`config.mk`:
```
export PLATFORM = asap7
export DESIGN_NAME = cdb_slot_scheduler
export DESIGN_NICKNAME = d
export VERILOG_FILES = /design/src/rtl/cdb_slot_scheduler.sv
export SDC_FILE = /design/constraint.sdc
export NUM_CORES = 1
export LEC_CHECK = 0
export ABC_AREA = 1
export BUFFER_PORTS_ARGS = -buffer_cell BUFx2_ASAP7_75t_R
export CORE_MARGIN = 1.2
export CORE_UTILIZATION = 69
export CORNER = TC
export CTS_CLUSTER_SIZE = 8
export DETAILED_ROUTE_END_ITERATION = 8
export PLACE_DENSITY = 0.89
export REMOVE_ABC_BUFFERS = 1
export SYNTH_ARGS = -nofsm -noshare
export SYNTH_HDL_FRONTEND = slang
export SYNTH_SLANG_ARGS = --single-unit
```
`constraint.sdc`:
```
# times in ps, capacitances in fF
create_clock -name clock -period 3040 [get_ports clock]
set_input_delay 456 -clock clock [delete_from_list [all_inputs] [get_ports clock]]
set_output_delay 456 -clock clock [all_outputs]
set_load 5 [all_outputs]
```
`src/rtl/cdb_slot_scheduler.sv`:
```
// Writeback-slot reservation ring: grants issue only when a CDB slot is free in the completion row.
// Optional macro CDB_SLOT_EX_REG_EN adds one cycle between issue and execute (target row shifts by 1).
module cdb_slot_scheduler #(
  parameter int RING_DEPTH = 16,
  parameter int NUM_CDB    = 2,
  parameter int NUM_ISSUE  = 2,
  parameter int ALU_LAT    = 1,
  parameter int MULT_LAT   = 4,
  parameter int EARLY_WAKE = 1,
  parameter int TAG_W      = 6,
  parameter int BMASK_W    = 4
) (
  input  logic                                   clock,
  input  logic                                   reset,
  input  logic                                   stall,
  input  logic [NUM_ISSUE-1:0]                   iss_valid,
  input  logic [NUM_ISSUE-1:0]                   iss_mult,
  input  logic [NUM_ISSUE*TAG_W-1:0]             iss_tag,
  input  logic [NUM_ISSUE*BMASK_W-1:0]           iss_bmask,
  output logic [NUM_ISSUE-1:0]                   iss_grant,
  input  logic                                   squash_valid,
  input  logic                                   resolve_valid,
  input  logic [BMASK_W-1:0]                     br_mask,
  output logic [NUM_CDB*TAG_W-1:0]               early_tag,
  output logic [NUM_CDB-1:0]                     early_valid,
  output logic [$clog2(RING_DEPTH*NUM_CDB+1)-1:0] occupancy
);

  localparam int IDX_W = $clog2(RING_DEPTH);
  localparam int OCC_W = $clog2(RING_DEPTH*NUM_CDB+1);
`ifdef CDB_SLOT_EX_REG_EN
  localparam int XR = 1;
`else
  localparam int XR = 0;
`endif
  localparam logic [IDX_W-1:0] ALU_OFS  = IDX_W'(ALU_LAT + XR);
  localparam logic [IDX_W-1:0] MULT_OFS = IDX_W'(MULT_LAT + XR);
  localparam logic [IDX_W-1:0] EW_OFS   = IDX_W'(EARLY_WAKE);

  logic [IDX_W-1:0]   head_reg, head_next;
  logic [NUM_CDB-1:0] valid_reg [RING_DEPTH];
  logic [NUM_CDB-1:0] valid_next [RING_DEPTH];
  logic [TAG_W-1:0]   tag_reg [RING_DEPTH][NUM_CDB];
  logic [TAG_W-1:0]   tag_next [RING_DEPTH][NUM_CDB];
  logic [BMASK_W-1:0] bmask_reg [RING_DEPTH][NUM_CDB];
  logic [BMASK_W-1:0] bmask_next [RING_DEPTH][NUM_CDB];
  logic [OCC_W-1:0]   occ_reg, occ_next;
  logic [IDX_W-1:0]   row_sel [NUM_ISSUE];
  logic [NUM_CDB-1:0] slot_sel [NUM_ISSUE];
  logic [IDX_W-1:0]   early_row;

  genvar gi;
  generate
    for (gi = 0; gi < NUM_ISSUE; gi++) begin : g_port
      assign row_sel[gi]   = head_reg + (iss_mult[gi] ? MULT_OFS : ALU_OFS);
      assign iss_grant[gi] = |slot_sel[gi];
    end
  endgenerate

  // Ports are served in priority order; each sees the slots claimed by the ports before it.
  always_comb begin : grant_comb
    logic [NUM_CDB-1:0] taken;
    logic [NUM_CDB-1:0] pick [NUM_ISSUE];
    logic               killed;
    for (int i = 0; i < NUM_ISSUE; i++) begin
      pick[i] = '0;
      taken   = valid_reg[row_sel[i]];
      for (int j = 0; j < NUM_ISSUE; j++) begin
        if (j < i && row_sel[j] == row_sel[i]) taken = taken | pick[j];
      end
      killed = squash_valid && (|(iss_bmask[i*BMASK_W +: BMASK_W] & br_mask));
      if (iss_valid[i] && !stall && !reset && !killed) begin
        for (int s = NUM_CDB - 1; s >= 0; s--) begin
          if (!taken[s]) begin
            pick[i]    = '0;
            pick[i][s] = 1'b1;
          end
        end
      end
      slot_sel[i] = pick[i];
    end
  end

  always_comb begin : next_comb
    int count;
    valid_next = valid_reg;
    tag_next   = tag_reg;
    bmask_next = bmask_reg;
    for (int r = 0; r < RING_DEPTH; r++) begin
      for (int s = 0; s < NUM_CDB; s++) begin
        if (squash_valid) begin
          if (|(bmask_reg[r][s] & br_mask)) valid_next[r][s] = 1'b0;
        end else if (resolve_valid) begin
          bmask_next[r][s] = bmask_reg[r][s] & ~br_mask;
        end
      end
    end
    if (!stall) valid_next[head_reg] = '0;
    for (int i = 0; i < NUM_ISSUE; i++) begin
      for (int s = 0; s < NUM_CDB; s++) begin
        if (slot_sel[i][s]) begin
          valid_next[row_sel[i]][s] = 1'b1;
          tag_next[row_sel[i]][s]   = iss_tag[i*TAG_W +: TAG_W];
          bmask_next[row_sel[i]][s] = (resolve_valid && !squash_valid) ?
                                      (iss_bmask[i*BMASK_W +: BMASK_W] & ~br_mask) :
                                      iss_bmask[i*BMASK_W +: BMASK_W];
        end
      end
    end
    head_next = stall ? head_reg : head_reg + 1'b1;
    count = 0;
    for (int r = 0; r < RING_DEPTH; r++) begin
      for (int s = 0; s < NUM_CDB; s++) count = count + int'(valid_next[r][s]);
    end
    occ_next = OCC_W'(count);
  end

  always_ff @(posedge clock) begin
    if (reset) begin
      head_reg <= '0;
      occ_reg  <= '0;
      for (int r = 0; r < RING_DEPTH; r++) begin
        valid_reg[r] <= '0;
        for (int s = 0; s < NUM_CDB; s++) begin
          tag_reg[r][s]   <= '0;
          bmask_reg[r][s] <= '0;
        end
      end
    end else begin
      head_reg  <= head_next;
      occ_reg   <= occ_next;
      valid_reg <= valid_next;
      tag_reg   <= tag_next;
      bmask_reg <= bmask_next;
    end
  end

  always @(posedge clock) begin
    if (!reset) begin
      for (int i = 0; i < NUM_ISSUE; i++) assert ((valid_reg[row_sel[i]] & slot_sel[i]) == '0);
    end
  end

  assign early_row = head_reg + EW_OFS;
  generate
    for (gi = 0; gi < NUM_CDB; gi++) begin : g_early
      assign early_tag[gi*TAG_W +: TAG_W] = tag_reg[early_row][gi];
      assign early_valid[gi] = valid_reg[early_row][gi] & ~stall & ~reset;
    end
  endgenerate

  assign occupancy = occ_reg;

endmodule

```
==> run_results.csv, run 1 <==
group,metric,value,unit
synthesis,synth-seq-area-share,27.31,%
synthesis,synth.avg_cell_area,0.1158,um2
worst_setup_path,critical_path_class,"in2reg",
synthesis,yosys.area.top_type,"DFFHQNx1",
power,vdd_drop_max,0.5010,mV
clock_network,clkSinkCount,362,
worst_setup_path,cp_common_cell,"FAx1",
clock_network,ctsHtreeMaxLevel,2,
floorplan,initial_core_util,69.72,%
synthesis,ys_types,33,
synthesis,synthTopCellsByArea,"DFFHQNx1 (27%), NOR2x1 (11%), AOI21x1 (9.4%)",
clock_network,cts_buffer_depth,3,
clock_network,insertion_delay,99,ps
cells_and_area,fill_cells,2589,
synthesis,syn-cell-area,386.5,um2
clock_network,clockRootBuffer,"BUFx8",
sta,fmax,617.9,MHz
route,drc,0,
worst_setup_path,required,3113,ps
cells_and_area,area_delta_synth_final,1.958,%
place,pre_cts_slack,1373,ps
synthesis,ys_seq_elements,362,
global_routing,grtUsageTotal,18.03,%
sta,max-slew-margin-rel,3.861,%
floorplan,core,554.3,um2
sta,setup_ws,1422,ps
sta,tightest_slew,307.6,ps
floorplan,die_y,26.07,um
global_routing,grt_pass1_vias,27030,
route,drtAntennaViolNets,0,
global_routing,grt_max_degree,93,
synthesis,yosysWarningCount,1,
place,portBuffers,54,
cells_and_area,fin_util,71.08,%
global_routing,grt_first_pass_wirelength,15290,um
clock_network,cts.clk_slew.worst_paths,11,ps
worst_setup_path,crit_path_top_delay_cell,"NAND2x1",
worst_setup_path,cp.arrival,1691,ps
place,hpwl,6917,um
floorplan,fp.dieW,26.07,um
synthesis,postSynthCellCount,3336,
worst_setup_path,cp_max_fo,64,
min_path,hold_path_class,"reg2reg",
sta,hold_viol_final,0,
floorplan,dieArea,679.4,um2
cells_and_area,drive_above_1_share,12.16,%
cells_and_area,antenna_cells,0,
route,drt_pass1_iterations,4,
status,status,"completed",
cells_and_area,fin_nets,3274,
clock_network,cts_inserted_buffers,51,
worst_setup_path,end_kind,"flip-flop",
place,place_congestion,0.6873,
clock_network,ctsHoldBuffers,0,
clock_network,cts_tree,"done",
sta,drv_slew,0,
route,wl_per_cell,3.062,um
cells_and_area,multi_input_comb_area,236.7,um2
route,viasPerCell,8.902,
sta,skew,9.496,ps
sta,min_period,1618,ps
global_routing,grt-ovfl-total,0,
sta,setup_viol,0,
floorplan,io_pins,55,
worst_setup_path,critPathMaxStageDelay,172,ps
power,power.density,902.8,nW/um2
sta,rsz0062_at_grt,"false",
route,vias,30180,
sta,finalCritPeriodShare,53.23,%
cells_and_area,largest_reg_flops,192,
job,cap_violations,0,
worst_setup_path,cp-start-kind,"input pin",
clock_network,ctsResizeCount,0,
route,drt-initial-drc-count,833,
route,routed_wl,10380,um
power,p_leak,381.8,nW
sta,setup_tns,0,ps
clock_network,postCtsSetupBuffers,0,
synthesis,synth_top_area_share,27.31,%
floorplan,num_rows,87,
cells_and_area,seq_area,105.6,um2
## through the flow
step                hold WS (ps)  instance area (um2)  total power, mW  instances
floorplan                  70.09                365.2           0.1728       3069
global placement           72.35                377.9           0.1858       3336
detailed placement         73.14                378.1           0.1863       3337
CTS                        73.68                394.0           0.3533       3390
global route               76.39                394.0           0.3602       3390
finish                     73.43                394.0           0.3557       3390
## layout make-up
cell class / count / area share [%]
Clock buffer: 51 / 3.967
Clock inverter: 2 / 0.06290
Inverter: 515 / 5.846
Multi-Input combinational cell: 2192 / 60.07
Sequential cell: 362 / 26.79
Tap cell: 174 / 1.288
Timing Repair Buffer: 94 / 1.972
## cells by family (layout without fill, tap and decap cells)
family                   count (synthesis)  after routing  share of synthesized area (%)
AO/OA/AOI/OAI                         1073           1073                          32.14
adder cells (fa/ha/maj)                 27             27                          1.388
AND/OR/NAND/NOR                       1074           1074                          26.97
XOR/XNOR                                18             18                         0.7470
buffers and inverters                  782            662                          11.44
flip-flops                             362            362                          27.31
## report_power, final
group / internal [mW] / switching [mW]
logic: 0.00883 / 0.0298
clock network: 0.109 / 0.0629
registers: 0.144 / 0.000764
## cell usage in the layout, fill, tap and decap left out, types with 2 or more instances in the layout
master and count:
AND2x2 47, DFFHQNx1 362, NAND3x1 118, INVx1 482, BUFx16f 46, NAND2x1 159
INVx2 32, AO32x1 5, MAJx2 2, NOR2x2 2, BUFx6f 2, AND3x1 114
AO221x1 34, FAx1 25, XNOR2x2 2, NAND2x2 25, AOI211x1 67, OAI21x1 177
AOI21x1 313, OR3x1 126, NOR2x1 467, AO21x1 224, BUFx8 6, BUFx3 37
XOR2x2 16, OA211x2 3, AO22x1 149, OR2x2 13, BUFx2 53, OA21x2 101
## critical path: cells and delay by family
family        cells  cell delay [ps]
fa+ha+maj         8              388
buf+inv          11              318
simple gates      9              437
## path summary, 6_finish.rpt
| check | start | to | slack [ps] | cells past startpoint |
|---|---|---|---|---|
| worst min-delay path | tag_reg[29]$_SDFF_PP0_ | tag_reg[29]$_SDFF_PP0_ | 73 | 3 |
| worst max-delay path | reset | occupancy[2]$_SDFF_PP0_ | 1422 | 28 |
| worst min register to register | tag_reg[29]$_SDFF_PP0_ | tag_reg[29]$_SDFF_PP0_ | 73 | 3 |
| worst max register to register | head_reg[1]$_SDFFE_PP0N_ | occupancy[2]$_SDFF_PP0_ | 1674 | 30 |
## synthesized netlist by cell type
| library cell | number |
|---|---|
| BUFx12f | 1 |
| INVx1 | 487 |
| BUFx2 | 210 |
| NOR2x1 | 467 |
| AO221x1 | 34 |
| AND2x2 | 47 |
| AO22x1 | 149 |
| OR2x2 | 13 |
| FAx1 | 25 |
| OA21x2 | 101 |
| AOI211x1 | 67 |
| XNOR2x2 | 2 |
| OR3x1 | 126 |
| BUFx6f | 10 |
| OR4x1 | 1 |
| OA211x2 | 3 |
| OAI21x1 | 177 |
| MAJx2 | 2 |
| AND3x1 | 114 |
| NAND3x1 | 118 |
| DFFHQNx1 | 362 |
| NAND2x2 | 25 |
| AO21x1 | 224 |
| BUFx4f | 7 |
| NAND2x1 | 159 |
| AO32x1 | 5 |
| NOR3x1 | 1 |
| NOR2x2 | 2 |
| XOR2x2 | 16 |
| AOI21x1 | 313 |
| INVx2 | 28 |
| AND4x1 | 1 |
| BUFx3 | 39 |
## routing by layer
metal	wire length (um)	track usage [%]	up-vias
M5	439	4.563	24
M3	4981	36.82	3217
M7	8	0.1240	-
M6	26	0.01833	4
M4	2060	6.938	442
M1	-	-	10670
M2	2864	39.48	15820
No activity file was read; power rests on OpenSTA's default activity.
==> run 2, diff against run 1 <==
--- a/config.mk
+++ b/config.mk
@@ -5,14 +5,14 @@
 export SDC_FILE = /design/constraint.sdc
 export NUM_CORES = 1
 export LEC_CHECK = 0
-export ABC_AREA = 1
+export ABC_AREA = 0
 export BUFFER_PORTS_ARGS = -buffer_cell BUFx2_ASAP7_75t_R
 export CORE_MARGIN = 1.2
-export CORE_UTILIZATION = 69
+export CORE_UTILIZATION = 64
 export CORNER = TC
 export CTS_CLUSTER_SIZE = 8
 export DETAILED_ROUTE_END_ITERATION = 8
-export PLACE_DENSITY = 0.89
+export PLACE_DENSITY = 0.83
 export REMOVE_ABC_BUFFERS = 1
 export SYNTH_ARGS = -nofsm -noshare
 export SYNTH_HDL_FRONTEND = slang
==> constraint.sdc (replaced) <==
# times in ps, capacitances in fF
create_clock -name clock -period 1550 [get_ports clock]
set_input_delay 232.5 -clock clock [delete_from_list [all_inputs] [get_ports clock]]
set_output_delay 232.5 -clock clock [all_outputs]
set_load 5 [all_outputs]
==> run 2 against run 1 <==
Effect of this change: die area is 1.2% higher; combinational power grew to 2.6 times the previous value; critical path type unchanged; area after synthesis is 6.0% lower; via count is 1.0% higher; clock skew is 2.0 ps higher; clock power is 110% higher.
==> run_results.csv, run 2 <==
group,metric,value,unit
clock_network,postCtsSetupBuffers,0,
synthesis,synth_top_area_share,29.06,%
sta,setup_ws,208.2,ps
worst_setup_path,critical_path_class,"in2reg",
synthesis,syn-cell-area,363.2,um2
cells_and_area,fin_cells,3045,
route,vias,30480,
synthesis,ys_seq_elements,362,
worst_setup_path,required,1630,ps
synthesis,yosys.cell_count.top_type,"OA211x2",
sta,hold_viol_final,0,
cells_and_area,fin_nets,2907,
sta,finalCritPeriodShare,86.57,%
synthesis,synth-seq-area-share,29.06,%
sta,setup_tns,0,ps
worst_setup_path,r2r_setup_slack,209,ps
cells_and_area,fill_cells,2759,
global_routing,grt-ovfl-total,0,
cells_and_area,multi_input_comb_area,220.9,um2
synthesis,synthTopCellsByArea,"DFFHQNx1 (29%), OA211x2 (12%), NAND2x1 (6.0%)",
power,vdd_drop_max,1.006,mV
job,cap_violations,0,
floorplan,initial_core_util,65.08,%
synthesis,synthFlopType,"DFFHQNx1",
worst_setup_path,cp-start-kind,"input pin",
global_routing,grt_max_degree,129,
floorplan,fp.dieW,26.22,um
sta,setup_viol,0,
synthesis,yosysWarningCount,1,
clock_network,ctsHoldBuffers,0,
floorplan,num_rows,87,
clock_network,clockRootBuffer,"BUFx8",
floorplan,die_y,26.22,um
route,drt-initial-drc-count,1043,
cells_and_area,fin_util,66.20,%
global_routing,grt_pass1_vias,26430,
worst_setup_path,cp_max_fo,20,
synthesis,synth_common_cells,"OA211x2 (369), DFFHQNx1 (362), INVx1 (289)",
synthesis,ys_types,49,
sta,max-slew-margin-rel,4.836,%
cells_and_area,seq_area,105.6,um2
place,place_inst,2970,
route,routed_wl,11050,um
floorplan,dieArea,687.6,um2
sta,rsz0062_at_grt,"false",
synthesis,synth.avg_cell_area,0.1204,um2
sta,min_period,1342,ps
cells_and_area,layout_common_cells,"OA211x2 (369), DFFHQNx1 (360), INVx1 (287), NAND2x1 (248), AO21x1 (229)",
route,drtAntennaViolNets,0,
cells_and_area,antenna_cells,0,
worst_setup_path,cp.arrival,1421,ps
clock_network,cts_tree,"done",
place,portBuffers,54,
clock_network,cts.clk_slew.worst_paths,11,ps
sta,fmax,745.2,MHz
clock_network,insertion_delay,102,ps
clock_network,cts_buffer_depth,3,
sta,drv_slew,0,
global_routing,grt_first_pass_wirelength,15730,um
sta,skew,11.46,ps
clock_network,clkSinkCount,362,
route,viasPerCell,10.01,
clock_network,ctsResizeCount,0,
floorplan,io_pins,55,
worst_setup_path,end_kind,"flip-flop",
route,drc,0,
route,drt_pass1_iterations,5,
place,hpwl,6979,um
cells_and_area,final_common_cell,"OA211x2",
floorplan,core,558.1,um2
cells_and_area,largest_reg_flops,192,
sta,tightest_slew,304.5,ps
power,power.density,2023,nW/um2
global_routing,grtUsageTotal,18.35,%
status,status,"completed",
clock_network,ctsHtreeMaxLevel,2,
cells_and_area,area_delta_synth_final,1.718,%
place,place_congestion,0.6959,
synthesis,yosys.area.top_type,"DFFHQNx1",
place,pre_cts_slack,135.6,ps
clock_network,cts_inserted_buffers,51,
synthesis,postSynthCellCount,3018,
cells_and_area,drive_above_1_share,37.06,%
route,wl_per_cell,3.628,um
power,p_leak,384.0,nW
min_path,hold_path_class,"reg2reg",
synthesis,synthArstFlopShare,0,%
-- run 2: changes by cell type after synthesis, moves of 158 or more --
cell	delta
NOR2x1	-370
OAI21x1	-165
INVx1	-198
OA211x2	+366
AOI21x1	-284
OR2x2	+158
-- run 2: area by class of cell --
cell class	count	area share, %
inverter	291	3.465
tap	174	1.373
timing repair buffer	90	1.957
clock buffer	74	4.818
sequential	362	28.58
multi-input combinational	2053	59.78
clock inverter	1	0.02762
-- run 2: worst paths after layout --
check                           startpoint                       to  cells after the start
setup / recovery               iss_mult[0]  occupancy[3]$_SDFF_PP0_                     27
hold reg to reg     tag_reg[20]$_SDFF_PP0_   tag_reg[20]$_SDFF_PP0_                      2
setup reg to reg  head_reg[1]$_SDFFE_PP0N_  occupancy[3]$_SDFF_PP0_                     27
hold / removal      tag_reg[20]$_SDFF_PP0_   tag_reg[20]$_SDFF_PP0_                      2
-- run 2: critical path: stages --
cell	delay, ps
BUFx2	48
INVx1	81
AO21x2	53
XNOR2x1	47
AOI211x1	34
AOI221x1	84
AND4x2	64
OR5x1	102
NAND2x1	47
FAx1	67
INVx1	19
FAx1	63
INVx1	20
FAx1	41
INVx1	19
FAx1	43
INVx1	20
FAx1	42
INVx1	18
FAx1	61
NOR2x1	28
FAx1	36
INVx1	23
FAx1	33
XOR2x2	34
XNOR2x2	28
AND2x2	19
-- run 2: per-layer routing --
layer | vias up | routed length (um) | track usage, %
M5 | 42 | 510 | 5.088
M3 | 3709 | 5146 | 36.61
M1 | 10280 | - | -
M2 | 15880 | 3000 | 39.71
M6 | 8 | 27 | 0.1247
M7 | - | 9 | 0.1530
M4 | 561 | 2350 | 8.106
-- run 2: report_power, final --
part / total [mW] / switching, mW / internal, mW
logic: 0.101 / 0.0675 / 0.0332
registers: 0.286 / 0.00208 / 0.283
clock network: 0.361 / 0.127 / 0.234
-- run 2: kinds of logic after synthesis --
family / after synthesis / synth area share (%)
simple gates: 965 / 24.31
flops: 362 / 29.06
xor+xnor: 24 / 1.068
compound gates: 1037 / 33.95
buf+inv: 603 / 10.14
fa+ha+maj: 27 / 1.477
-- run 2: stage by stage --
stage	cell area, um2	hold slack (ps)	power (mW)
finish	369.5	77.08	0.7476
global route	369.5	78.81	0.7566
global placement	351.6	76.30	0.3881
CTS	369.5	77.19	0.7411
floorplan	339.2	71.97	0.3632
detailed placement	351.6	76.75	0.3890
==> run 3, diff against run 2 <==
--- a/config.mk
+++ b/config.mk
@@ -5,7 +5,7 @@
 export SDC_FILE = /design/constraint.sdc
 export NUM_CORES = 1
 export LEC_CHECK = 0
-export ABC_AREA = 0
+export ABC_AREA = 1
 export BUFFER_PORTS_ARGS = -buffer_cell BUFx2_ASAP7_75t_R
 export CORE_MARGIN = 1.2
 export CORE_UTILIZATION = 64
==> run 3 against run 2 <==
Effect of this change: clock skew decreased by 1.0 ps; critical path type unchanged; power decreased by 5.9%; critical endpoint is now occupancy[2]$_SDFF_PP0_; the flow now finishes with violations (max-slew violations); flip-flop and latch count unchanged; critical path depth increased by 2; non-clock buffer count increased by 5; sequential share of layout area decreased by 1.8 points; sequential power about the same; clock power decreased by 5%; cell count increased by 12%.
==> run_results.csv, run 3 (synthesized netlist as in run 1, its figures left out) <==
group,metric,value,unit
route,routed_wl,10170,um
clock_network,ctsHoldBuffers,0,
worst_setup_path,cp_max_fo,36,
status,violations,"max-slew violations",
power,vdd_drop_max,1.009,mV
clock_network,cts_tree,"done",
route,drtAntennaViolNets,0,
place,hpwl,6821,um
sta,hold_viol_final,0,
sta,tightest_slew,410.9,ps
sta,fmax,740.4,MHz
place,placed_cell_area,378.4,um2
route,drt-initial-drc-count,745,
worst_setup_path,required,1621,ps
sta,rsz0062_at_grt,"false",
floorplan,num_rows,90,
global_routing,grtUsageTotal,16.34,%
sta,timing.hold.ws,74.16,ps
route,drt_pass1_iterations,4,
place,place_congestion,0.6813,
clock_network,ctsResizeCount,0,
cells_and_area,area_delta_synth_final,2.154,%
global_routing,grt_pass1_vias,26850,
floorplan,core,595.7,um2
global_routing,grt-ovfl-total,0,
worst_setup_path,critPathMaxStageDelay,111,ps
clock_network,clockRootBuffer,"BUFx8",
cells_and_area,antenna_cells,0,
worst_setup_path,end_kind,"flip-flop",
cells_and_area,largest_reg_flops,192,
status,status,"finished, violations left",
worst_setup_path,crit_path_top_delay_cell,"NAND2x2",
sta,finalCritPeriodShare,87.14,%
sta,setup_ws,199.3,ps
worst_setup_path,cp_common_cell,"FAx1",
route,wl_per_cell,2.994,um
cells_and_area,fin_nets,3275,
clock_network,ctsHtreeMaxLevel,2,
cells_and_area,layout_common_cells,"INVx1 (482), NOR2x1 (467), DFFHQNx1 (362), AOI21x1 (313), AO21x1 (224)",
place,pre_cts_slack,135.0,ps
floorplan,initial_core_util,64.87,%
job,cap_violations,0,
sta,drv_slew,58,
sta,skew,10.42,ps
cells_and_area,fin_cells,3398,
clock_network,cts_inserted_buffers,51,
cells_and_area,fin_util,66.27,%
clock_network,cts.clk_slew.worst_paths,11,ps
floorplan,dieArea,727.5,um2
route,vias,29670,
global_routing,grt_max_degree,108,
worst_setup_path,cp.arrival,1422,ps
floorplan,fp.dieW,26.97,um
sta,setup_viol,0,
worst_setup_path,cp-start-kind,"input pin",
worst_setup_path,critical_path_class,"in2reg",
clock_network,clkSinkCount,362,
power,p_leak,383.0,nW
floorplan,io_pins,55,
min_path,hold_path_class,"reg2reg",
clock_network,insertion_delay,100,ps
cells_and_area,stdcell_area,394.8,um2
route,drc,0,
sta,min_period,1351,ps
clock_network,postCtsSetupBuffers,0,
sta,max-slew-margin-rel,-28.40,%
cells_and_area,final_common_cell,"INVx1",
place,place_inst,3344,
sta,setup_tns,0,ps
power,power.density,1782,nW/um2
clock_network,cts_buffer_depth,3,
place,portBuffers,54,
power,p_total,0.7037,mW
floorplan,die_y,26.97,um
route,viasPerCell,8.732,
cells_and_area,drive_above_1_share,12.21,%
global_routing,grt_first_pass_wirelength,15030,um
run 3: cell count changes in the layout (fill, tap and decap cells not counted), sizes merged, moves of 38 or more:
cell / change
OAI21: +165
OA211: -366
NAND2: -65
AND2: -137
AO22: +56
AND3: +78
NAND3: +106
AOI211: -38
NOR2: +371
INV: +224
AOI21: +284
OR2: -158
run 3: routing by layer:
layer | GRT usage [%] | vias to the layer above | wire length, um
M1 | - | 10670 | -
M2 | 36.85 | 15870 | 3095
M3 | 34.30 | 2812 | 5013
M4 | 5.201 | 312 | 1785
M5 | 2.913 | 7 | 279
M6 | 0 | 0 | 1
M7 | 0 | - | 0
run 3: worst max-delay path, delay by kind of cell:
family | cells | cell delay (ps)
xor gates and xnor gates | 1 | 89
and+or+nand+nor | 9 | 300
AOI/OAI and AO/OA | 2 | 29
adders and majority gates | 8 | 426
buffers and inverters | 9 | 302
run 3: final timing paths:
check	start	end	slack, ps	cells past startpoint
max	iss_mult[0]	occupancy[2]$_SDFF_PP0_	199	29
min	tag_reg[160]$_SDFF_PP0_	tag_reg[160]$_SDFF_PP0_	74	3
max reg2reg	head_reg[2]$_SDFFE_PP0N_	occupancy[2]$_SDFF_PP0_	230	28
min reg2reg	tag_reg[160]$_SDFF_PP0_	tag_reg[160]$_SDFF_PP0_	74	3
run 3: cell type report:
| type | instances | area [um2] |
|---|---|---|
| multi-input combinational | 2192 | 236.7 |
| clock inverter | 1 | 0.1021 |
| timing repair buffer | 95 | 7.859 |
| tap | 180 | 5.249 |
| fill | 2979 | 201.0 |
| clock buffer | 53 | 16.27 |
| sequential | 362 | 105.6 |
| inverter | 515 | 23.04 |
run 3: power breakdown:
group | internal (mW) | total (mW) | switching (mW)
logic | 0.0174 | 0.0756 | 0.0579
registers | 0.283 | 0.285 | 0.00151
clock network | 0.221 | 0.343 | 0.122
total | 0.522 | 0.704 | 0.182
